The PDK used here is ASAP7 with modified .lib files: the timing, capacitance and power values were changed, while the .lef, .gds and wire RC files are unchanged. All results below are for the modified .lib, and differ from what the original PDK gives.

`src/rtl/uart_tx_fifo_param.sv`:
```
// Single-clock UART transmitter with an integrated circular FIFO and an internal
// bit-period counter; frames are start, DATA_BITS LSB first, optional parity, stop.
module uart_tx_fifo_param #(
    parameter int DATA_BITS    = 8,
    parameter int PARITY       = 0,
    parameter int STOP_BITS    = 1,
    parameter int CLKS_PER_BIT = 16,
    parameter int FIFO_DEPTH   = 16
) (
    input  logic                          clk,
    input  logic                          reset,
    input  logic                          tx_en,
    input  logic                          tx_byte,
    input  logic [DATA_BITS-1:0]          tx_data,
    output logic                          tx,
    output logic                          tx_full,
    output logic                          tx_empty,
    output logic [$clog2(FIFO_DEPTH):0]   tx_level,
    output logic                          txing
);

    localparam int AW = $clog2(FIFO_DEPTH);
    localparam int LW = AW + 1;
    localparam int CW = $clog2(CLKS_PER_BIT);

    localparam logic [2:0] ST_IDLE   = 3'd0;
    localparam logic [2:0] ST_START  = 3'd1;
    localparam logic [2:0] ST_DATA   = 3'd2;
    localparam logic [2:0] ST_PARITY = 3'd3;
    localparam logic [2:0] ST_STOP   = 3'd4;

    localparam logic [CW-1:0] BAUD_LAST  = CW'(CLKS_PER_BIT - 1);
    localparam logic [3:0]    DATA_LAST  = 4'(DATA_BITS - 1);
    localparam logic [3:0]    STOP_LAST  = 4'(STOP_BITS - 1);
    localparam logic [LW-1:0] DEPTH_FULL = LW'(FIFO_DEPTH);

    logic [DATA_BITS-1:0] mem_r [FIFO_DEPTH];
    logic [LW-1:0]        wr_ptr_r, rd_ptr_r, wr_nxt_s, rd_nxt_s, level_nxt_s;
    logic [LW-1:0]        level_r;
    logic                 full_r, empty_r;
    logic [2:0]           state_r, state_nxt_s;
    logic [CW-1:0]        baud_r, baud_nxt_s;
    logic [3:0]           bit_r, bit_nxt_s;
    logic [DATA_BITS-1:0] shift_r, shift_nxt_s, head_s;
    logic                 par_r, par_nxt_s;
    logic                 tx_r, tx_nxt_s, txing_r;
    logic                 push_s, pop_s, baud_done_s, frame_ok_s;

    function automatic logic parity_bit(input logic [DATA_BITS-1:0] d);
        logic p;
        p = ^d;
        if (PARITY == 1) begin
            return ~p;
        end else begin
            return p;
        end
    endfunction

    assign push_s      = tx_byte & ~full_r;
    assign head_s      = mem_r[rd_ptr_r[AW-1:0]];
    assign baud_done_s = (baud_r == BAUD_LAST);
    assign frame_ok_s  = tx_en & ~empty_r;

    // Extra pointer bit keeps full (difference = depth) apart from empty (difference = 0).
    assign wr_nxt_s    = push_s ? (wr_ptr_r + LW'(1)) : wr_ptr_r;
    assign rd_nxt_s    = pop_s  ? (rd_ptr_r + LW'(1)) : rd_ptr_r;
    assign level_nxt_s = wr_nxt_s - rd_nxt_s;

    // FIFO storage write port; contents need no reset since pointers gate visibility.
    always_ff @(posedge clk) begin
        if (push_s) begin
            mem_r[wr_ptr_r[AW-1:0]] <= tx_data;
        end
    end

    // FIFO pointers and registered occupancy flags.
    always_ff @(posedge clk) begin
        if (reset) begin
            wr_ptr_r <= '0;
            rd_ptr_r <= '0;
            level_r  <= '0;
            full_r   <= 1'b0;
            empty_r  <= 1'b1;
        end else begin
            wr_ptr_r <= wr_nxt_s;
            rd_ptr_r <= rd_nxt_s;
            level_r  <= level_nxt_s;
            full_r   <= (level_nxt_s == DEPTH_FULL);
            empty_r  <= (level_nxt_s == '0);
        end
    end

    // Frame sequencer: tx_nxt_s is the line level belonging to the current state.
    always_comb begin
        state_nxt_s = state_r;
        baud_nxt_s  = baud_r;
        bit_nxt_s   = bit_r;
        shift_nxt_s = shift_r;
        par_nxt_s   = par_r;
        tx_nxt_s    = 1'b1;
        pop_s       = 1'b0;
        case (state_r)
            ST_IDLE: begin
                tx_nxt_s   = 1'b1;
                baud_nxt_s = '0;
                bit_nxt_s  = 4'd0;
                if (frame_ok_s) begin
                    pop_s       = 1'b1;
                    shift_nxt_s = head_s;
                    par_nxt_s   = parity_bit(head_s);
                    state_nxt_s = ST_START;
                end else begin
                    state_nxt_s = ST_IDLE;
                end
            end
            ST_START: begin
                tx_nxt_s = 1'b0;
                if (baud_done_s) begin
                    baud_nxt_s  = '0;
                    bit_nxt_s   = 4'd0;
                    state_nxt_s = ST_DATA;
                end else begin
                    baud_nxt_s = baud_r + CW'(1);
                end
            end
            ST_DATA: begin
                tx_nxt_s = shift_r[0];
                if (baud_done_s) begin
                    baud_nxt_s  = '0;
                    shift_nxt_s = {1'b0, shift_r[DATA_BITS-1:1]};
                    if (bit_r == DATA_LAST) begin
                        bit_nxt_s = 4'd0;
                        if (PARITY != 0) begin
                            state_nxt_s = ST_PARITY;
                        end else begin
                            state_nxt_s = ST_STOP;
                        end
                    end else begin
                        bit_nxt_s = bit_r + 4'd1;
                    end
                end else begin
                    baud_nxt_s = baud_r + CW'(1);
                end
            end
            ST_PARITY: begin
                tx_nxt_s = par_r;
                if (baud_done_s) begin
                    baud_nxt_s  = '0;
                    bit_nxt_s   = 4'd0;
                    state_nxt_s = ST_STOP;
                end else begin
                    baud_nxt_s = baud_r + CW'(1);
                end
            end
            ST_STOP: begin
                tx_nxt_s = 1'b1;
                if (baud_done_s) begin
                    baud_nxt_s = '0;
                    if (bit_r == STOP_LAST) begin
                        bit_nxt_s = 4'd0;
                        // Chain straight into the next start bit to avoid an idle gap.
                        if (frame_ok_s) begin
                            pop_s       = 1'b1;
                            shift_nxt_s = head_s;
                            par_nxt_s   = parity_bit(head_s);
                            state_nxt_s = ST_START;
                        end else begin
                            state_nxt_s = ST_IDLE;
                        end
                    end else begin
                        bit_nxt_s = bit_r + 4'd1;
                    end
                end else begin
                    baud_nxt_s = baud_r + CW'(1);
                end
            end
            default: begin
                tx_nxt_s    = 1'b1;
                baud_nxt_s  = '0;
                bit_nxt_s   = 4'd0;
                state_nxt_s = ST_IDLE;
            end
        endcase
    end

    // Sequencer state and registered line outputs.
    always_ff @(posedge clk) begin
        if (reset) begin
            state_r <= ST_IDLE;
            baud_r  <= '0;
            bit_r   <= 4'd0;
            shift_r <= '0;
            par_r   <= 1'b0;
            tx_r    <= 1'b1;
            txing_r <= 1'b0;
        end else begin
            state_r <= state_nxt_s;
            baud_r  <= baud_nxt_s;
            bit_r   <= bit_nxt_s;
            shift_r <= shift_nxt_s;
            par_r   <= par_nxt_s;
            tx_r    <= tx_nxt_s;
            txing_r <= (state_nxt_s != ST_IDLE);
        end
    end

    assign tx       = tx_r;
    assign txing    = txing_r;
    assign tx_full  = full_r;
    assign tx_empty = empty_r;
    assign tx_level = level_r;

endmodule

```
`config.mk`:
```
export PLATFORM = asap7
export DESIGN_NAME = uart_tx_fifo_param
export DESIGN_NICKNAME = d
export VERILOG_FILES = /design/src/rtl/uart_tx_fifo_param.sv
export SDC_FILE = /design/constraint.sdc
export NUM_CORES = 1
export LEC_CHECK = 0
export ABC_AREA = 0
export BUFFER_PORTS_ARGS = -buffer_cell BUFx2_ASAP7_75t_R
export CAP_MARGIN = 15
export CELL_PAD_IN_SITES_DETAIL_PLACEMENT = 2
export CELL_PAD_IN_SITES_GLOBAL_PLACEMENT = 2
export CORE_MARGIN = 2.5
export CORE_UTILIZATION = 46
export CORNER = TC
export DETAILED_ROUTE_END_ITERATION = 10
export GPL_TIMING_DRIVEN = 0
export PLACE_DENSITY = 0.95
export SYNTH_ARGS = -nofsm -noshare
export SYNTH_HDL_FRONTEND = slang
export SYNTH_SLANG_ARGS = --single-unit
export TC_NLDM_LIB_FILES = /design/modified/asap7sc7p5t_AO_RVT_TT_nldm_211120.lib /design/modified/asap7sc7p5t_INVBUF_RVT_TT_nldm_220122.lib /design/modified/asap7sc7p5t_OA_RVT_TT_nldm_211120.lib /design/modified/asap7sc7p5t_SIMPLE_RVT_TT_nldm_211120.lib /design/modified/asap7sc7p5t_SEQ_RVT_TT_nldm_220123.lib
```
`constraint.sdc`:
```
# times in ps, capacitances in fF
create_clock -name clk -period 910 [get_ports clk]
set_clock_uncertainty 20 [all_clocks]
set_input_delay 91 -clock clk [delete_from_list [all_inputs] [get_ports clk]]
set_output_delay 91 -clock clk [all_outputs]
set_load 1 [all_outputs]
```
`asap7_excerpts/config.mk`:
```
# From asap7/config.mk (excerpt)
# The design's config.mk overrides what is set with ?=.
export DONT_USE_CELLS          = *x1p*_ASAP7* *xp*_ASAP7*
export DONT_USE_CELLS          += SDF* ICG*
export PLACE_DENSITY ?= 0.60
export MIN_ROUTING_LAYER       ?= M2
export MIN_CLK_ROUTING_LAYER   ?= M4
export MAX_ROUTING_LAYER       ?= M7
```
`asap7_excerpts/tech.lef`:
```
# From asap7/lef/asap7_tech_1x_201209.lef (excerpt)
LAYER M2
  TYPE ROUTING ;
  DIRECTION HORIZONTAL ;
  WIDTH 0.018 ;
  PITCH 0.045 0.036 ;
END M2
LAYER M3
  TYPE ROUTING ;
  DIRECTION VERTICAL ;
  PITCH 0.036 ;
  WIDTH 0.018 ;
END M3
LAYER M4
  TYPE ROUTING ;
  DIRECTION HORIZONTAL ;
  PITCH 0.048 ;
  WIDTH 0.024 ;
END M4
LAYER M5
  TYPE ROUTING ;
  DIRECTION VERTICAL ;
  PITCH 0.048 ;
  WIDTH 0.024 ;
END M5
LAYER M6
  TYPE ROUTING ;
  DIRECTION HORIZONTAL ;
  PITCH 0.064 ;
  WIDTH 0.032 ;
END M6
LAYER M7
  TYPE ROUTING ;
  DIRECTION VERTICAL ;
  PITCH 0.064 ;
  WIDTH 0.032 ;
  TYPE ROUTING ;
  DIRECTION VERTICAL ;
END M7
# From asap7/lef/asap7sc7p5t_28_R_1x_220121a.lef (excerpt)
SITE asap7sc7p5t
  CLASS CORE ;
  SIZE 0.054 BY 0.270 ;
END asap7sc7p5t
```
`asap7_excerpts/setRC.tcl`:
```
# From asap7/setRC.tcl (excerpt)
# kohm/um and fF/um, for estimates until the routed wires are extracted.
set_layer_rc -layer M2 -resistance 4.62311E-02 -capacitance 1.84542E-01
set_layer_rc -layer M3 -resistance 3.63251E-02 -capacitance 1.53955E-01
set_layer_rc -layer M4 -resistance 2.03083E-02 -capacitance 1.89434E-01
set_layer_rc -layer M5 -resistance 1.93005E-02 -capacitance 1.71593E-01
set_layer_rc -layer M6 -resistance 1.18619E-02 -capacitance 1.76146E-01
set_layer_rc -layer M7 -resistance 1.25311E-02 -capacitance 1.47030E-01
set_wire_rc -signal -resistance 3.23151E-02 -capacitance 1.73323E-01
set_wire_rc -clock -resistance 5.13971E-02 -capacitance 1.44549E-01
```
`asap7_excerpts/modified/cells.lib`:
```
/* modified .lib (not the original values) */
/* An excerpt, not the whole library; the values are the modified ones that the flow read. Cells:
   for some kinds of gate, the type with the most total area after synthesis of the first run. Some
   cells of the worst setup path after layout of the first run are included. Delay tables are given
   for some arcs of that path, cut to the rows and columns near its slews and loads. Where several
   tables fit an arc's edges, the slowest sets its delay; tables that set no delay on this path are
   left out. The other tables are samples, cut to their first index points. All files have the units
   and conditions of the first. Everything else is left out. */
/* /design/modified/asap7sc7p5t_AO_RVT_TT_nldm_211120.lib (modified) */
library (asap7sc7p5t_AO_RVT_TT_nldm_211120) {
  delay_model : table_lookup;
  capacitive_load_unit (1,ff);
  leakage_power_unit : "1pW";
  time_unit : "1ps";
  voltage_unit : "1V";
  nom_voltage : 0.7;
  lu_table_template (delay_template_7x7_x1) {
    variable_1 : input_net_transition;
    variable_2 : total_output_net_capacitance;
  }
  power_lut_template (power_template_7x7_x1) {
    variable_1 : input_transition_time;
    variable_2 : total_output_net_capacitance;
  }
  cell (AO21x1_ASAP7_75t_R) {
    area : 0.08748;
    leakage_power () {
      value : 98.2797;
    }
    pin (Y) {
      direction : output;
      function : "(A1 * A2) + (B)";
      max_capacitance : 46.08;
      timing () {
        related_pin : "A1";
        timing_sense : positive_unate;
        timing_type : combinational;
        cell_rise (delay_template_7x7_x1) {
          index_1 ("5, 10");
          index_2 ("0.72, 1.44");
          values ( \
            "13.2945, 15.9039", \
            "14.1779, 16.786" \
          );
        }
      }
      internal_power () {
        related_pin : "B";
        when : "(!A1 * !A2)";
        rise_power (power_template_7x7_x1) {
          index_1 ("5, 10");
          index_2 ("0.72, 1.44, 2.88");
          values ( \
            "0.114211, 0.118792, 0.122543", \
            "0.109511, 0.113833, 0.117721" \
          );
        }
      }
    }
    pin (A1) {
      direction : input;
      capacitance : 0.44482;
    }
    pin (A2) {
      direction : input;
      capacitance : 0.456016;
    }
    pin (B) {
      direction : input;
      capacitance : 0.45659;
    }
  }
}
/* /design/modified/asap7sc7p5t_INVBUF_RVT_TT_nldm_220122.lib (modified) */
library (asap7sc7p5t_INVBUF_RVT_TT_nldm_211120) {
  lu_table_template (delay_template_7x7_x1) {
    variable_1 : input_net_transition;
    variable_2 : total_output_net_capacitance;
  }
  cell (BUFx2_ASAP7_75t_R) {
    area : 0.0729;
    leakage_power () {
      value : 113.234;
    }
    pin (Y) {
      direction : output;
      function : "A";
      max_capacitance : 92.16;
    }
    pin (A) {
      direction : input;
      capacitance : 0.507565;
    }
  }
  cell (BUFx3_ASAP7_75t_R) {
    area : 0.08748;
    pin (Y) {
      direction : output;
      function : "A";
      max_capacitance : 92.16;
      timing () {
        related_pin : "A";
        timing_sense : positive_unate;
        timing_type : combinational;
        cell_fall (delay_template_7x7_x1) {
          index_1 ("10, 20");
          index_2 ("1.44, 2.88, 5.76");
          values ( \
            "12.0997, 13.5738, 16.0536", \
            "14.5349, 15.996, 18.462" \
          );
        }
      }
    }
    pin (A) {
      direction : input;
      capacitance : 0.59811;
    }
  }
  cell (INVx1_ASAP7_75t_R) {
    area : 0.04374;
    leakage_power () {
      value : 42.4618;
    }
    pin (Y) {
      direction : output;
      function : "!A";
      max_capacitance : 46.08;
      timing () {
        related_pin : "A";
        timing_sense : negative_unate;
        timing_type : combinational;
        cell_rise (delay_template_7x7_x1) {
          index_1 ("5, 10, 20");
          index_2 ("0.72, 1.44");
          values ( \
            "7.66694, 10.9238", \
            "9.65629, 12.8936", \
            "12.8685, 16.9481" \
          );
        }
      }
    }
    pin (A) {
      direction : input;
      capacitance : 0.557935;
    }
  }
}
/* /design/modified/asap7sc7p5t_OA_RVT_TT_nldm_211120.lib (modified) */
library (asap7sc7p5t_OA_RVT_TT_nldm_211120) {
  lu_table_template (delay_template_7x7_x1) {
    variable_1 : input_net_transition;
    variable_2 : total_output_net_capacitance;
  }
  cell (OA211x2_ASAP7_75t_R) {
    area : 0.11664;
    pin (Y) {
      direction : output;
      function : "(A1 * B * C) + (A2 * B * C)";
      max_capacitance : 92.16;
      timing () {
        related_pin : "C";
        timing_sense : positive_unate;
        timing_type : combinational;
        when : "(A1 * A2 * B)";
        cell_fall (delay_template_7x7_x1) {
          index_1 ("10, 20, 40");
          index_2 ("1.44, 2.88");
          values ( \
            "37.4885, 41.4446", \
            "40.8409, 44.7928", \
            "48.2808, 52.2268" \
          );
        }
      }
    }
    pin (A1) {
      direction : input;
      capacitance : 0.522258;
    }
    pin (A2) {
      direction : input;
      capacitance : 0.553092;
    }
    pin (B) {
      direction : input;
      capacitance : 0.421379;
    }
    pin (C) {
      direction : input;
      capacitance : 0.432766;
    }
  }
  cell (OA21x2_ASAP7_75t_R) {
    area : 0.10206;
    leakage_power () {
      value : 83.5763;
    }
    pin (Y) {
      direction : output;
      function : "(A1 * B) + (A2 * B)";
      max_capacitance : 92.16;
    }
    pin (A1) {
      direction : input;
      capacitance : 0.593512;
    }
    pin (A2) {
      direction : input;
      capacitance : 0.625833;
    }
    pin (B) {
      direction : input;
      capacitance : 0.61274;
    }
  }
}
/* /design/modified/asap7sc7p5t_SIMPLE_RVT_TT_nldm_211120.lib (modified) */
library (asap7sc7p5t_SIMPLE_RVT_TT_nldm_211120) {
  lu_table_template (delay_template_7x7_x1) {
    variable_1 : input_net_transition;
    variable_2 : total_output_net_capacitance;
  }
  power_lut_template (power_template_7x7_x1) {
    variable_1 : input_transition_time;
    variable_2 : total_output_net_capacitance;
  }
  cell (AND2x2_ASAP7_75t_R) {
    area : 0.08748;
    leakage_power () {
      value : 130.314;
    }
    pin (Y) {
      direction : output;
      function : "(A * B)";
      max_capacitance : 92.16;
    }
    pin (A) {
      direction : input;
      capacitance : 0.541325;
    }
    pin (B) {
      direction : input;
      capacitance : 0.589481;
    }
  }
  cell (AND3x1_ASAP7_75t_R) {
    area : 0.08748;
    pin (Y) {
      direction : output;
      function : "(A * B * C)";
      max_capacitance : 46.08;
      timing () {
        related_pin : "A";
        timing_sense : positive_unate;
        timing_type : combinational;
        cell_rise (delay_template_7x7_x1) {
          index_1 ("10, 20");
          index_2 ("0.72, 1.44, 2.88, 5.76");
          values ( \
            "18.0952, 21.0824, 26.0699, 35.3059", \
            "20.3308, 23.2321, 28.2688, 37.4858" \
          );
        }
      }
    }
    pin (A) {
      direction : input;
      capacitance : 0.660526;
    }
    pin (B) {
      direction : input;
      capacitance : 0.619377;
    }
    pin (C) {
      direction : input;
      capacitance : 0.618565;
    }
  }
  cell (FAx1_ASAP7_75t_R) {
    area : 0.20412;
    pin (CON) {
      direction : output;
      function : "(!A * !B) + (!A * !CI) + (!B * !CI)";
      max_capacitance : 46.08;
      timing () {
        related_pin : "CI";
        timing_sense : negative_unate;
        timing_type : combinational;
        when : "(!A * B)";
        cell_rise (delay_template_7x7_x1) {
          index_1 ("5, 10");
          index_2 ("1.44, 2.88");
          values ( \
            "16.564, 24.3303", \
            "17.5968, 25.3695" \
          );
        }
      }
    }
    pin (SN) {
      direction : output;
      function : "(A * B * !CI) + (A * !B * CI) + (!A * B * CI) + (!A * !B * !CI)";
      max_capacitance : 46.08;
    }
    pin (A) {
      direction : input;
      capacitance : 1.91831;
    }
    pin (B) {
      direction : input;
      capacitance : 2.09655;
    }
    pin (CI) {
      direction : input;
      capacitance : 1.56918;
    }
  }
  cell (MAJx2_ASAP7_75t_R) {
    area : 0.13122;
    leakage_power () {
      value : 90.4549;
    }
    pin (Y) {
      direction : output;
      function : "(A * B) + (A * C) + (B * C)";
      max_capacitance : 92.16;
    }
    pin (A) {
      direction : input;
      capacitance : 0.627499;
    }
    pin (B) {
      direction : input;
      capacitance : 1.1841;
    }
    pin (C) {
      direction : input;
      capacitance : 1.00696;
    }
  }
  cell (NAND2x1_ASAP7_75t_R) {
    area : 0.08748;
    leakage_power () {
      value : 72.9884;
    }
    pin (Y) {
      direction : output;
      function : "(!A) + (!B)";
      max_capacitance : 46.08;
      internal_power () {
        related_pin : "B";
        rise_power (power_template_7x7_x1) {
          index_1 ("5, 10, 20");
          index_2 ("0.72, 1.44, 2.88");
          values ( \
            "0.195834, 0.203624, 0.209934", \
            "0.18813, 0.194233, 0.201293", \
            "0.180508, 0.185152, 0.192187" \
          );
        }
      }
    }
    pin (A) {
      direction : input;
      capacitance : 0.940674;
    }
    pin (B) {
      direction : input;
      capacitance : 0.940814;
    }
  }
  cell (NAND2x2_ASAP7_75t_R) {
    area : 0.1458;
    pin (Y) {
      direction : output;
      function : "(!A) + (!B)";
      max_capacitance : 92.16;
      timing () {
        related_pin : "A";
        timing_sense : negative_unate;
        timing_type : combinational;
        cell_rise (delay_template_7x7_x1) {
          index_1 ("20, 40, 80");
          index_2 ("1.44, 2.88, 5.76");
          values ( \
            "15.959, 19.0638, 25.0266", \
            "21.6142, 25.7891, 32.7278", \
            "29.4811, 35.3749, 44.7232" \
          );
        }
      }
    }
    pin (A) {
      direction : input;
      capacitance : 1.82595;
    }
    pin (B) {
      direction : input;
      capacitance : 1.93754;
    }
  }
  cell (NOR2x1_ASAP7_75t_R) {
    area : 0.08748;
    leakage_power () {
      value : 64.8296;
    }
    pin (Y) {
      direction : output;
      function : "(!A * !B)";
      max_capacitance : 46.08;
      timing () {
        related_pin : "A";
        timing_sense : negative_unate;
        timing_type : combinational;
        cell_rise (delay_template_7x7_x1) {
          index_1 ("5, 10, 20");
          index_2 ("0.72, 1.44, 2.88");
          values ( \
            "9.30614, 12.1194, 17.6615", \
            "10.8138, 13.6492, 19.2202", \
            "13.2076, 16.3627, 21.9635" \
          );
        }
      }
    }
    pin (A) {
      direction : input;
      capacitance : 0.921251;
    }
    pin (B) {
      direction : input;
      capacitance : 0.935806;
    }
  }
  cell (OR2x2_ASAP7_75t_R) {
    area : 0.08748;
    leakage_power () {
      value : 70.5874;
    }
    pin (Y) {
      direction : output;
      function : "(A) + (B)";
      max_capacitance : 92.16;
      timing () {
        related_pin : "A";
        timing_sense : positive_unate;
        timing_type : combinational;
        cell_rise (delay_template_7x7_x1) {
          index_1 ("5, 10, 20");
          index_2 ("1.44, 2.88, 5.76");
          values ( \
            "18.6901, 22.0981, 28.1946", \
            "20.4722, 23.8963, 29.9956", \
            "23.8738, 27.2537, 33.3505" \
          );
        }
      }
    }
    pin (A) {
      direction : input;
      capacitance : 0.582725;
    }
    pin (B) {
      direction : input;
      capacitance : 0.598879;
    }
  }
  cell (XNOR2x2_ASAP7_75t_R) {
    area : 0.16038;
    leakage_power () {
      value : 182.133;
    }
    pin (Y) {
      direction : output;
      function : "(A * B) + (!A * !B)";
      max_capacitance : 92.16;
      timing () {
        related_pin : "B";
        timing_sense : negative_unate;
        timing_type : combinational;
        when : "!A";
        cell_fall (delay_template_7x7_x1) {
          index_1 ("20, 40, 80");
          index_2 ("2.88, 5.76, 11.52");
          values ( \
            "38.1135, 43.5177, 52.878", \
            "41.6796, 47.0795, 56.4403", \
            "46.7784, 52.1617, 61.4832" \
          );
        }
      }
    }
    pin (A) {
      direction : input;
      capacitance : 0.933749;
    }
    pin (B) {
      direction : input;
      capacitance : 0.902734;
    }
  }
}
/* /design/modified/asap7sc7p5t_SEQ_RVT_TT_nldm_220123.lib (modified) */
library (asap7sc7p5t_SEQ_RVT_TT_nldm_220123) {
  lu_table_template (delay_template_7x7) {
    variable_1 : input_net_transition;
    variable_2 : total_output_net_capacitance;
  }
  power_lut_template (passive_power_template_7x1) {
    variable_1 : input_transition_time;
  }
  cell (DFFHQNx1_ASAP7_75t_R) {
    area : 0.2916;
    leakage_power () {
      value : 197.574;
    }
    pin (QN) {
      direction : output;
      function : "IQN";
      max_capacitance : 46.08;
      timing () {
        related_pin : "CLK";
        timing_sense : non_unate;
        timing_type : rising_edge;
        cell_fall (delay_template_7x7) {
          index_1 ("10, 20");
          index_2 ("2.88, 5.76");
          values ( \
            "57.0421, 68.7232", \
            "60.117, 71.8011" \
          );
        }
      }
    }
    pin (CLK) {
      direction : input;
      capacitance : 0.427262;
      internal_power () {
        when : "(!D * !QN)";
        fall_power (passive_power_template_7x1) {
          index_1 ("5, 10, 20");
          values ( \
            "0.372994, 0.370763, 0.366929" \
          );
        }
      }
    }
    pin (D) {
      direction : input;
      capacitance : 0.50294;
    }
    ff (IQN,IQNN) {
      clocked_on : "CLK";
      next_state : "!D";
    }
  }
}
```
(results with the modified .lib)
== Use of the excerpt's cells after synthesis of the first run ==
Instances and area
  DFFHQNx1: count 167, total area 48.697 um^2
  NAND2x1: count 119, total area 10.410 um^2
  AO21x1: count 100, total area 8.748 um^2
  OA21x2: count 74, total area 7.552 um^2
  NOR2x1: count 74, total area 6.474 um^2
  OA211x2: count 34, total area 3.966 um^2
  BUFx2: count 49, total area 3.572 um^2
  AND2x2: count 35, total area 3.062 um^2
  OR2x2: count 22, total area 1.925 um^2
  AND3x1: count 20, total area 1.750 um^2
  INVx1: count 40, total area 1.750 um^2
  XNOR2x2: count 9, total area 1.443 um^2
  BUFx3: count 7, total area 0.612 um^2
  MAJx2: count 4, total area 0.525 um^2
  NAND2x2: count 3, total area 0.437 um^2
  FAx1: count 1, total area 0.204 um^2
  other types (27): count 115, total area 16.752 um^2
  total: count 873, total area 117.879 um^2

== Cell delays on the worst setup path of the routed design of the first run ==
With extracted wires. A load is pins plus wire; the timer also models wire resistance, so a delay can differ from the table's value at that load.
Launch
  path type: register -> register
  clock arrival at the launching flip-flop: 53.0 ps
Arcs
  DFFHQNx1: pins CLK->QN, edge in and out rise->fall, wire delay to the input 0.0 ps, input slew 10.7 ps, fanout 4, load capacitance 4.52 fF, cell delay 63.7 ps, output arrival 116.7 ps
  NAND2x2: pins A->Y, edge in and out fall->rise, wire delay to the input 0.5 ps, input slew 44.9 ps, fanout 4, load capacitance 3.69 fF, cell delay 28.9 ps, output arrival 146.1 ps
  XNOR2x2: pins B->Y, edge in and out rise->fall, wire delay to the input 0.4 ps, input slew 31.1 ps, fanout 3, load capacitance 3.07 fF, cell delay 40.4 ps, output arrival 186.9 ps
  OA211x2: pins C->Y, edge in and out fall->fall, wire delay to the input 0.3 ps, input slew 16.7 ps, fanout 1, load capacitance 0.69 fF, cell delay 37.6 ps, output arrival 224.8 ps
  OA211x2: pins C->Y, edge in and out fall->fall, wire delay to the input 0.1 ps, input slew 12.4 ps, fanout 1, load capacitance 0.80 fF, cell delay 36.5 ps, output arrival 261.4 ps
  BUFx3: pins A->Y, edge in and out fall->fall, wire delay to the input 0.1 ps, input slew 12.8 ps, fanout 2, load capacitance 2.63 fF, cell delay 13.8 ps, output arrival 275.3 ps
  FAx1: pins CI->CON, edge in and out fall->rise, wire delay to the input 0.5 ps, input slew 7.5 ps, fanout 2, load capacitance 1.65 fF, cell delay 18.2 ps, output arrival 293.9 ps
  XOR2x2: pins A->Y, edge in and out rise->fall, wire delay to the input 0.1 ps, input slew 33.0 ps, fanout 1, load capacitance 1.00 fF, cell delay 29.2 ps, output arrival 323.2 ps
  XNOR2x2: pins B->Y, edge in and out fall->rise, wire delay to the input 0.1 ps, input slew 9.4 ps, fanout 2, load capacitance 1.96 fF, cell delay 27.9 ps, output arrival 351.2 ps
  AND3x1: pins A->Y, edge in and out rise->rise, wire delay to the input 0.1 ps, input slew 13.5 ps, fanout 2, load capacitance 1.63 fF, cell delay 22.5 ps, output arrival 373.8 ps
  AND4x2: pins D->Y, edge in and out rise->rise, wire delay to the input 0.1 ps, input slew 16.1 ps, fanout 1, load capacitance 0.73 fF, cell delay 27.6 ps, output arrival 401.5 ps
At the end point
  data arrival time: 401.6 ps
  required time: 932.7 ps
  setup slack: 531.1 ps

(results with the modified .lib)
==> impl_results.md, run 1 <==
* Min cycle time layout at about 380 ps
* Final hold viol count at 0
* Seq/Total Area, Yosys at 41.3%
* Crit path max-delay cell type: DFFHQNx1
* Sequential Area at 48.7 um2
* Post-cts sizing count at 0
* Syn Area/Cell at 0.135 um2
* Max cap viols at 0
* Number of global-route vias before repair at 7713
* Netlist Area Pre-Place at 118 um2
* FP Rows at 58
* Finished Core Util at 51.5%
* Run status: finished clean
* Antenna viol nets, final at 0
* DRC violations left at 0
* Placed wire-length estimate at 2090 um
* Max incr delay on CP at 64 ps
* Fin. max-slew vios at 0
* Crit path kind: register to register
* Post-CTS Hold Fix Bufs at 0
* Vias post-DR at 8104
* Drt wl/cell at 2.87 um
* Routed WL at slightly below 3000 um
* Slew of the pin with the lowest slew margin at 91.7 ps
* Most common cell after layout, fill and taps aside: DFFHQNx1
* Setup TNS Final at 0 ps
* Filler instances at approximately 1.5k
* Most frequent cells in the layout: DFFHQNx1, NAND2x1, AO21x1
* Post-layout nets at a little over 900
* Ordered list of cells on the worst path: NAND2x2, XNOR2x2, OA211x2, OA211x2, BUFx3, FAx1, XOR2x2, XNOR2x2, AND3x1, AND4x2
* CTS Buf Count at 17
* Worst hold path type: register to register
* Largest net degree at the start of global routing at 17
* Mapped Nets at 886
* Io pins at 21
* Leak at 93.4 nW
* Global Route Usage Sum at between 8 and 9%
* Synth Register Bits at 167
* First-pass GRT wire length at around 4500 um
* Crit share post-route at 41.6%
* Multi-input logic area at ~61 um2
* CP required at between 900 and 1000 ps
* RSZ-0062 raised after global routing: no
* Initial core utilization at roughly 47%
* Vias/cell at 7.78
* Die height at 21.0 um
* Worst rel slew slack at 71.3%
* Clk pin slew, worst setup/hold paths at 11 ps
* Netlist cell types at 43
* Root Driver: BUFx4
* Worst EP arrival at 402 ps
* Max Buffers Root-to-Sink at 2
* Die area at about 440 um2
* Core Area at between 200 and 250 um2
* Crit path launch type: register
* Fmax at 2640 MHz
* RD Place Congestion at just under 0.6
* Num Clock Sinks at roughly 170
* Pwr dens at ~5000 nW/um2
* Post-synth ARST share at 0%
* Most common flop cell mapped by yosys: DFFHQNx1
* H-Tree Depth at 4
* Number of iterations in the first detailed-routing pass at 3
* YS warnings at 1
* CP Capture Type: register
* Share of layout cells above drive strength 1 at 35.5%
* DRT iter0 DRCs at between 150 and 200
* WHS at 27.8 ps
* Crit path max fanout at 4
* Worst skew pair latency at about 55 ps
* Fin worst setup slack at 531 ps
* Setup violators final at 0
* Area delta synth->final at 9.08%
* CTS tree: done
* Pre-CTS setup slack at 496 ps
* Postcts setup bufs at 0
* Width of the die at 21.0 um
* Post-Synthesis Cells at around 870
* Maximum vdd drop at 1.63 mV
* Grt ovf at 0
* I/O Buffers at 20
* Antenna Cells at 0
## kinds of logic after synthesis
logic type      after synthesis  share of synthesized area [%]
fa+ha+maj                     5                          0.618
compound gates              268                           24.8
buf+inv                     109                           6.77
simple gates                298                           22.9
xor+xnor                     26                           3.69
flops                       167                           41.3
## worst max-delay path, delay by kind of cell, from the launching register on
| family | cells | cell delay (ps) |
|---|---|---|
| buf+inv | 1 | 14 |
| compound gates | 2 | 74 |
| fa+ha+maj | 1 | 18 |
| simple gates | 3 | 79 |
| flops | 1 | 64 |
| xor+xnor | 3 | 97 |
## stage by stage
stage	instances	instance area [um2]	total power [mW]
2_1_floorplan	873	118	0.393
3_3_place_gp	1009	123	0.425
3_5_place_dp	1009	123	0.430
4_1_cts	1041	129	0.625
5_1_grt	1041	129	0.643
6_report	1041	129	0.624
## Yosys cell counts (8+ instances only)
library cell | count | area [um2]
DFFHQNx1 | 167 | 48.7
AOI21x1 | 9 | 1.05
OA21x2 | 74 | 7.55
OA211x2 | 34 | 3.97
XNOR2x1 | 8 | 1.40
INVx1 | 40 | 1.75
XNOR2x2 | 9 | 1.44
AND3x1 | 20 | 1.75
NAND2x1 | 119 | 10.4
OR3x1 | 12 | 1.05
OAI21x1 | 9 | 1.05
AO21x1 | 100 | 8.75
OR2x2 | 22 | 1.92
BUFx2 | 49 | 3.57
AOI211x1 | 22 | 3.85
NOR2x1 | 74 | 6.47
AND2x2 | 35 | 3.06
## area by class of cell
cell class / instances / share of cell area, %
Buffer: 66 / 4.66
Clock buffer: 19 / 2.83
Clock inverter: 13 / 1.72
Inverter: 43 / 1.54
Multi-Input combinational cell: 597 / 47.6
Sequential cell: 167 / 37.9
Tap cell: 116 / 2.63
Timing Repair Buffer: 20 / 1.13
## registers in the layout, indices dropped and copies added, names as in the netlist
| signal | flops |
|---|---|
| tx_empty | 1 |
| txing | 1 |
| tx_full | 1 |
| rd_ptr_r | 5 |
| par_r | 1 |
| bit_r | 4 |
| tx_level | 5 |
| mem_r | 128 |
| state_r | 3 |
| baud_r | 4 |
| tx | 1 |
| shift_r | 8 |
| wr_ptr_r | 5 |
## worst paths after layout
kind,startpoint,end,slack [ps],depth (start not counted)
worst min register to register,mem_r[7][2],mem_r[7][2],28,1
worst max register to register,tx_full,tx_full,531,10
worst min-delay path,mem_r[7][2],mem_r[7][2],28,1
worst max-delay path,tx_full,tx_full,531,10
## where the power goes
group          internal [mW]  switching [mW]
clock                  0.106          0.0895
sequential             0.185          0.0270
combinational          0.112           0.105
## routing by layer
metal / global-route usage (%) / vias up / wire length, um
M6: 0 / 0 / 0
M4: 1.89 / 47 / 262
M2: 18.7 / 4661 / 1160
M1: - / 3014 / -
M5: 1.53 / 0 / 51
M3: 17.3 / 382 / 1510
M7: 0 / - / 0
(Power assumes the default switching activity.)
==> inputs of run 2 (changes only) <==
--- a/config.mk
+++ b/config.mk
@@ -11,11 +11,11 @@
 export CELL_PAD_IN_SITES_DETAIL_PLACEMENT = 2
 export CELL_PAD_IN_SITES_GLOBAL_PLACEMENT = 2
 export CORE_MARGIN = 2.5
-export CORE_UTILIZATION = 46
+export CORE_UTILIZATION = 43
 export CORNER = TC
 export DETAILED_ROUTE_END_ITERATION = 10
 export GPL_TIMING_DRIVEN = 0
-export PLACE_DENSITY = 0.95
+export PLACE_DENSITY = 0.92
 export SYNTH_ARGS = -nofsm -noshare
 export SYNTH_HDL_FRONTEND = slang
 export SYNTH_SLANG_ARGS = --single-unit
==> constraint.sdc (replaced) <==
# times in ps, capacitances in fF
create_clock -name clk -period 370 [get_ports clk]
set_clock_uncertainty 20 [all_clocks]
set_input_delay 37 -clock clk [delete_from_list [all_inputs] [get_ports clk]]
set_output_delay 37 -clock clk [all_outputs]
set_load 1 [all_outputs]
(results with the modified .lib)
==> run 2 against run 1 <==
  * Flip-flop and latch count stayed put
  * Total power is 150% higher
  * Register-to-register slack worse by 520 ps
  * First-iteration DRC count is 23% higher
  * Wire length is 3.5% higher
==> impl_results.md, run 2 (same netlist as run 1, synthesis figures left out) <==
* Max FFs per register at 128 (unchanged)
* Multi-input logic area at 61.2 um2 (unchanged)
* Worst EP arrival at 384 ps (-17 ps)
* Max Buffers Root-to-Sink at 2 (unchanged)
* Maximum vdd drop at 3.49 mV (+110%)
* Most frequent cells in the layout: DFFHQNx1, NAND2x1, AO21x1
* Setup violators final at 0 (unchanged)
* Fin worst setup slack at 7.92 ps (-523 ps)
* Pre-CTS setup slack at -9.17 ps (-506 ps)
* Crit path max-delay cell type: DFFHQNx1
* CP required at 392 ps (-540 ps)
* Most common cell after layout, fill and taps aside: DFFHQNx1
* Pwr dens at 11900 nW/um2 (+150%)
* Global Route Usage Sum at 7.91% (-0.27 points)
* Num Clock Sinks at 167 (unchanged)
* Ordered list of cells on the worst path: NAND2x2, XNOR2x2, OA211x2, OA211x2, BUFx3, FAx1, XOR2x2, XNOR2x2, AND3x1, AND4x2
* Antenna Cells at 0 (unchanged)
* WHS at 2.19 ps (-25.7 ps)
* Final non-filler cell total at 1062 (+2.0%)
* Pint at 992 uW (+150%)
* Filler instances at 1670 (+8.4%)
* Final hold viol count at 0 (unchanged)
* First-pass GRT wire length at 4580 um (+2.6%)
* RSZ-0062 raised after global routing: no
* CP Capture Type: register
* Largest net degree at the start of global routing at 18 (+1)
* CP Buf/Inv Count at 1 (unchanged)
* Max incr delay on CP at 56 ps (-8 ps)
* Crit share post-route at 97.9% (+56 points)
* Vias post-DR at 8207 (+1.3%)
* Die height at 21.6 um (+2.6%)
* H-Tree Depth at 4 (unchanged)
* Width of the die at 21.6 um (+2.6%)
* Sw Share at 36.4% (+0.83 points)
* Min cycle time layout at 362 ps (-16.8 ps)
* Vias/cell at 7.73 (-0.73%)
* Area delta synth->final at 10.7%
* Placed cell area at 123 um2 (about the same)
* Die area at 465 um2 (+5.3%)
* Crit path max-delay family: XOR/XNOR gates
* Io pins at 21 (unchanged)
* Post-cts sizing count at 0 (unchanged)
* # placed instances at 1013 (+0.40%)
* Crit path max fanout at 4 (unchanged)
* CTS Buf Count at 17 (unchanged)
* Final Power at 1.56 mW (+150%)
* Fin. max-slew vios at 0 (unchanged)
* Grt ovf at 0 (unchanged)
* Worst rel slew slack at 71.1% (-0.25 points)
* Max cap viols at 0 (unchanged)
* Crit path kind: register to register
* Worst skew pair latency at 55 ps (about the same)
* Crit path launch type: register
* I/O Buffers at 20 (unchanged)
* CTS tree: done
* DRT iter0 DRCs at 208 (+23%)
* Initial core utilization at 44.2% (-3.1 points)
* Run status: finished clean
* Post-route cell area at 131 um2 (+1.5%)
* Core Area at 267 um2 (+7.0%)
* Slew of the pin with the lowest slew margin at 92.5 ps (+0.815 ps)
* Worst hold path type: input port to register
* Post-layout nets at 942 (+1.8%)
* Drt wl/cell at 2.91 um (+1.4%)
* DRC violations left at 0 (unchanged)
* Placed wire-length estimate at 2120 um (+1.4%)
* Clock power share at 31.5% (+0.2 points)
* Number of iterations in the first detailed-routing pass at 4 (+1)
* Routed WL at 3090 um (+3.5%)
* RD Place Congestion at 0.583 (-0.72%)
* Share of layout cells above drive strength 1 at 36.6% (+1.2 points)
* Root Driver: BUFx4
* Antenna viol nets, final at 0 (unchanged)
* Switch Pwr at 567 uW (+160%)
* Clk pin slew, worst setup/hold paths at 13 ps (+3 ps)
* FP Rows at 60 (+3.4%)
* Number of global-route vias before repair at 7844 (+1.7%)
* Combinational Power Share at 35.0% (+0.2 points)
* Leak at 94.7 nW (+1.5%)
* Fmax at 2760 MHz (+4.7%)
* Sequential share of power at 33.5% (-0.5 points)
* Sequential Area at 48.7 um2 (unchanged)
## run 2: per-stage QoR
step	util (%)	setup TNS [ps]
6_report	48.9	0
3_5_place_dp	46.0	-9.17
4_1_cts	48.8	0
2_1_floorplan	-	0
5_1_grt	48.9	0
3_3_place_gp	46.0	-5.65
## run 2: final cells by class
type | instances | share of cell area [%]
plain buffers | 66 | 4.59
clock buffers | 18 | 2.71
clock inverters | 14 | 2.21
inverters | 43 | 1.52
multi-input cells | 597 | 46.9
flip-flops and latches | 167 | 37.3
well taps | 120 | 2.68
repair buffers | 37 | 2.09
## run 2: routing by layer
layer | vias to the layer above | wire, um | global-route usage, %
M4 | 56 | 249 | 1.40
M1 | 3048 | - | -
M3 | 409 | 1550 | 16.6
M5 | 2 | 62 | 1.69
M2 | 4692 | 1230 | 18.4
M7 | - | 0 | 0
M6 | 0 | 2 | 0
## run 2: final timing paths
check / start / endpoint / slack, ps / cells after the start
max: tx_full / tx_full / 8 / 10
min: tx_data[6] / mem_r[5][6] / 2 / 3
max reg2reg: tx_full / tx_full / 8 / 10
min reg2reg: mem_r[7][0] / mem_r[7][0] / 28 / 1
## run 2: tightest hold or removal path, stage by stage
cell and delay [ps]:
BUFx2 10, BUFx2 18, OA21x2 24
## run 2: timing repair
action | CTS | global route
gates cloned | 0 | 0
hold endpoints to repair | 56 | 3
endpoints found under the setup margin | 1 | 1
pin swaps | 0 | 0
setup buffers | 1 | 1
hold buffers | 12 | 3
## run 2: power by group through the flow
stage,Clock [mW],Combinational (mW),Sequential [mW]
6_report,0.491,0.546,0.522
5_1_grt,0.507,0.567,0.527
4_1_cts,0.490,0.544,0.522
3_5_place_dp,0,0.532,0.528
3_3_place_gp,0,0.523,0.527
2_1_floorplan,0,0.447,0.520
==> inputs of run 3 (changes only) <==
==> constraint.sdc (replaced) <==
# times in ps, capacitances in fF
create_clock -name clk -period 345 [get_ports clk]
set_clock_uncertainty 20 [all_clocks]
set_input_delay 34.5 -clock clk [delete_from_list [all_inputs] [get_ports clk]]
set_output_delay 34.5 -clock clk [all_outputs]
set_load 1 [all_outputs]
(results with the modified .lib)
==> run 3 against run 2 <==
  * Global-route usage grew 0.79 points
  * Total power grew 10%
  * Flip-flop and latch count unchanged
  * Die area unchanged
  * Critical path type unchanged
==> impl_results.md, run 3 (same netlist as run 1, synthesis figures left out) <==
* Run status: finished clean
* Die area at 465 um2 (unchanged)
* Drt wl/cell at 3.09 um (+6.2%)
* R2r worst-path depth at 10 (unchanged)
* Grt ovf at 0 (unchanged)
* FF-to-FF Start: state_r[1]
* I/O Buffers at 20 (unchanged)
* CP Capture Type: register
* WL M3 at 1730 um (+12%)
* Number of iterations in the first detailed-routing pass at 5 (+1)
* Max incr delay on CP at 50 ps (-6 ps)
* Max FFs per register at 128 (unchanged)
* Setup TNS Final at 0 ps (unchanged)
* Crit path launch type: register
* DRT iter0 DRCs at 164 (-21%)
* Fin. max-slew vios at 0 (unchanged)
* M2 WL at 1230 um (unchanged)
* Clk pin slew, worst setup/hold paths at 14 ps (about the same)
* Worst EP arrival at 363 ps (-21 ps)
* CP required at 366 ps (-27 ps)
* Placed wire-length estimate at 2160 um (+1.6%)
* Hold Startpoint: tx_data[4]
* Die height at 21.6 um (unchanged)
* Io pins at 21 (unchanged)
* M4 wire length at 357 um (+43%)
* DRC violations left at 0 (unchanged)
* Placed cell area at 123 um2 (unchanged)
* First-pass GRT wire length at 4970 um (+8.6%)
* Worst reg2reg setup slack at 2 ps (-6 ps)
* Setup violators final at 0 (unchanged)
* Vias/cell at 7.75 (+0.32%)
* Antenna Cells at 0 (unchanged)
* Vias post-DR at 8489 (+3.4%)
* Width of the die at 21.6 um (unchanged)
* Max Buffers Root-to-Sink at 2 (unchanged)
* Post-layout nets at 975 (+3.5%)
* Most common cell after layout, fill and taps aside: DFFHQNx1
* Share of layout cells above drive strength 1 at 39.5% (+2.9 points)
* Pwr dens at 12800 nW/um2 (+7.5%)
* Routed WL at 3380 um (+9.5%)
* Num Clock Sinks at 167 (unchanged)
* Most frequent cells in the layout: DFFHQNx1, NAND2x1, AO21x1
* Crit path max fanout at 2 (-2)
* Most common cell on crit path: OA211x2
* Root Driver: BUFx4
* Fmax at 2920 MHz (+5.7%)
* Final non-filler cell total at 1095 (+3.1%)
* Worst skew pair latency at 57 ps (+3 ps)
* Slew of the pin with the lowest slew margin at 89.4 ps (-3.12 ps)
* Min cycle time layout at 343 ps (-19.4 ps)
* FP Rows at 60 (unchanged)
* Largest net degree at the start of global routing at 19 (+1)
* Worst hold path type: input port to register
* Core Area at 267 um2 (unchanged)
* Final Power at 1.72 mW (+10%)
* Worst rel slew slack at 72.1% (+0.97 points)
* Global Route Usage Sum at 8.69% (+0.79 points)
* CTS tree: done
* RSZ-0062 raised after global routing: yes
* # placed instances at 1013 (unchanged)
* Max cap viols at 0 (unchanged)
* Top Metal Used: M5
* Filler instances at 1614 (-3.4%)
* Post-route cell area at 134 um2 (+2.4%)
* RR Endpoint: tx_full
* Antenna viol nets, final at 0 (unchanged)
* Crit share post-route at 99.3% (+1.5 points)
* Final hold viol count at 0 (unchanged)
* Area delta synth->final at 13.4%
* H-Tree Depth at 4 (unchanged)
* Maximum vdd drop at 5.32 mV (+52%)
* Ordered list of cells on the worst path: BUFx6f, AND5x1, NAND2x1, OA211x2, OA211x2, FAx1, XOR2x2, XNOR2x2, AND3x4, AND4x2
* Crit path kind: register to register
* CTS Buf Count at 17 (unchanged)
* Hold EP: mem_r[10][4]
* Crit path max-delay cell type: DFFHQNx1
* Depth of the worst hold-timing path at 4 (+1)
* Number of global-route vias before repair at 8166 (+4.1%)
* Initial core utilization at 44.2% (unchanged)
* Leak at 99.2 nW (+4.7%)
* RD Place Congestion at 0.576 (-1.2%)
* WHS at 7.63 ps (+5.44 ps)
-- run 3: cell count changes in the layout (fill, tap and decap cells not counted), moves of 3 or more --
cell	previous run	this run
BUFx2	84	94
BUFx3	9	30
DFFHQNx1	167	163
DFFHQNx2	0	4
INVx8	1	4
-- run 3: report_power, final --
group,switching [mW],internal (mW)
clock network,0.257,0.270
registers,0.0719,0.487
logic,0.304,0.326
-- run 3: routing by layer --
layer  track usage, %  vias up
M7                  0        -
M3               18.7      488
M2               18.9     4820
M6                  0        0
M5               1.72        0
M1                  -     3114
M4               2.60       67
-- run 3: cell type report --
cell class | count | area, um2 | share of cell area (%)
Inverter | 43 | 2.06 | 1.54
Clock buffer | 17 | 3.37 | 2.52
Clock inverter | 15 | 3.08 | 2.30
Sequential cell | 167 | 48.8 | 36.5
Buffer | 65 | 5.95 | 4.45
Timing Repair Buffer | 71 | 5.60 | 4.19
Multi-Input combinational cell | 597 | 61.3 | 45.9
Tap cell | 120 | 3.50 | 2.62
-- run 3: critical path: cells and delay by family, from the launching register on --
kind | cells | cell delay (ps)
xor gates and xnor gates | 2 | 58
buffers and inverters | 1 | 12
and+or+nand+nor | 4 | 90
AOI/OAI and AO/OA | 2 | 75
adders and majority gates | 1 | 22
DFF | 1 | 50
-- run 3: what timing repair did --
action	in CTS	in global routing
pin swaps	8	6
setup buffers	21	4
hold endpoints to repair	57	1
setup endpoints to repair	4	6
hold buffers	25	1
resized for setup	11	3
-- run 3: worst max-delay path by stage --
stage	start	slack [ps]	to
finish	state_r[1]	2	tx_full
global route	tx_empty	-3	tx_full
CTS	bit_r[1]	0.3	tx_full
detailed placement	tx_full	-35	tx_full
global placement	tx_full	-29	tx_full
floorplan	tx_full	-15	tx_full
-- run 3: metrics by stage --
| step | setup WS [ps] | util [%] |
|---|---|---|
| 5_1_grt | -2.74 | 50.1 |
| 4_1_cts | 0.330 | 49.9 |
| 2_1_floorplan | -14.7 | - |
| 3_3_place_gp | -29.0 | 46.0 |
| 6_report | 2.35 | 50.1 |
| 3_5_place_dp | -35.0 | 46.0 |
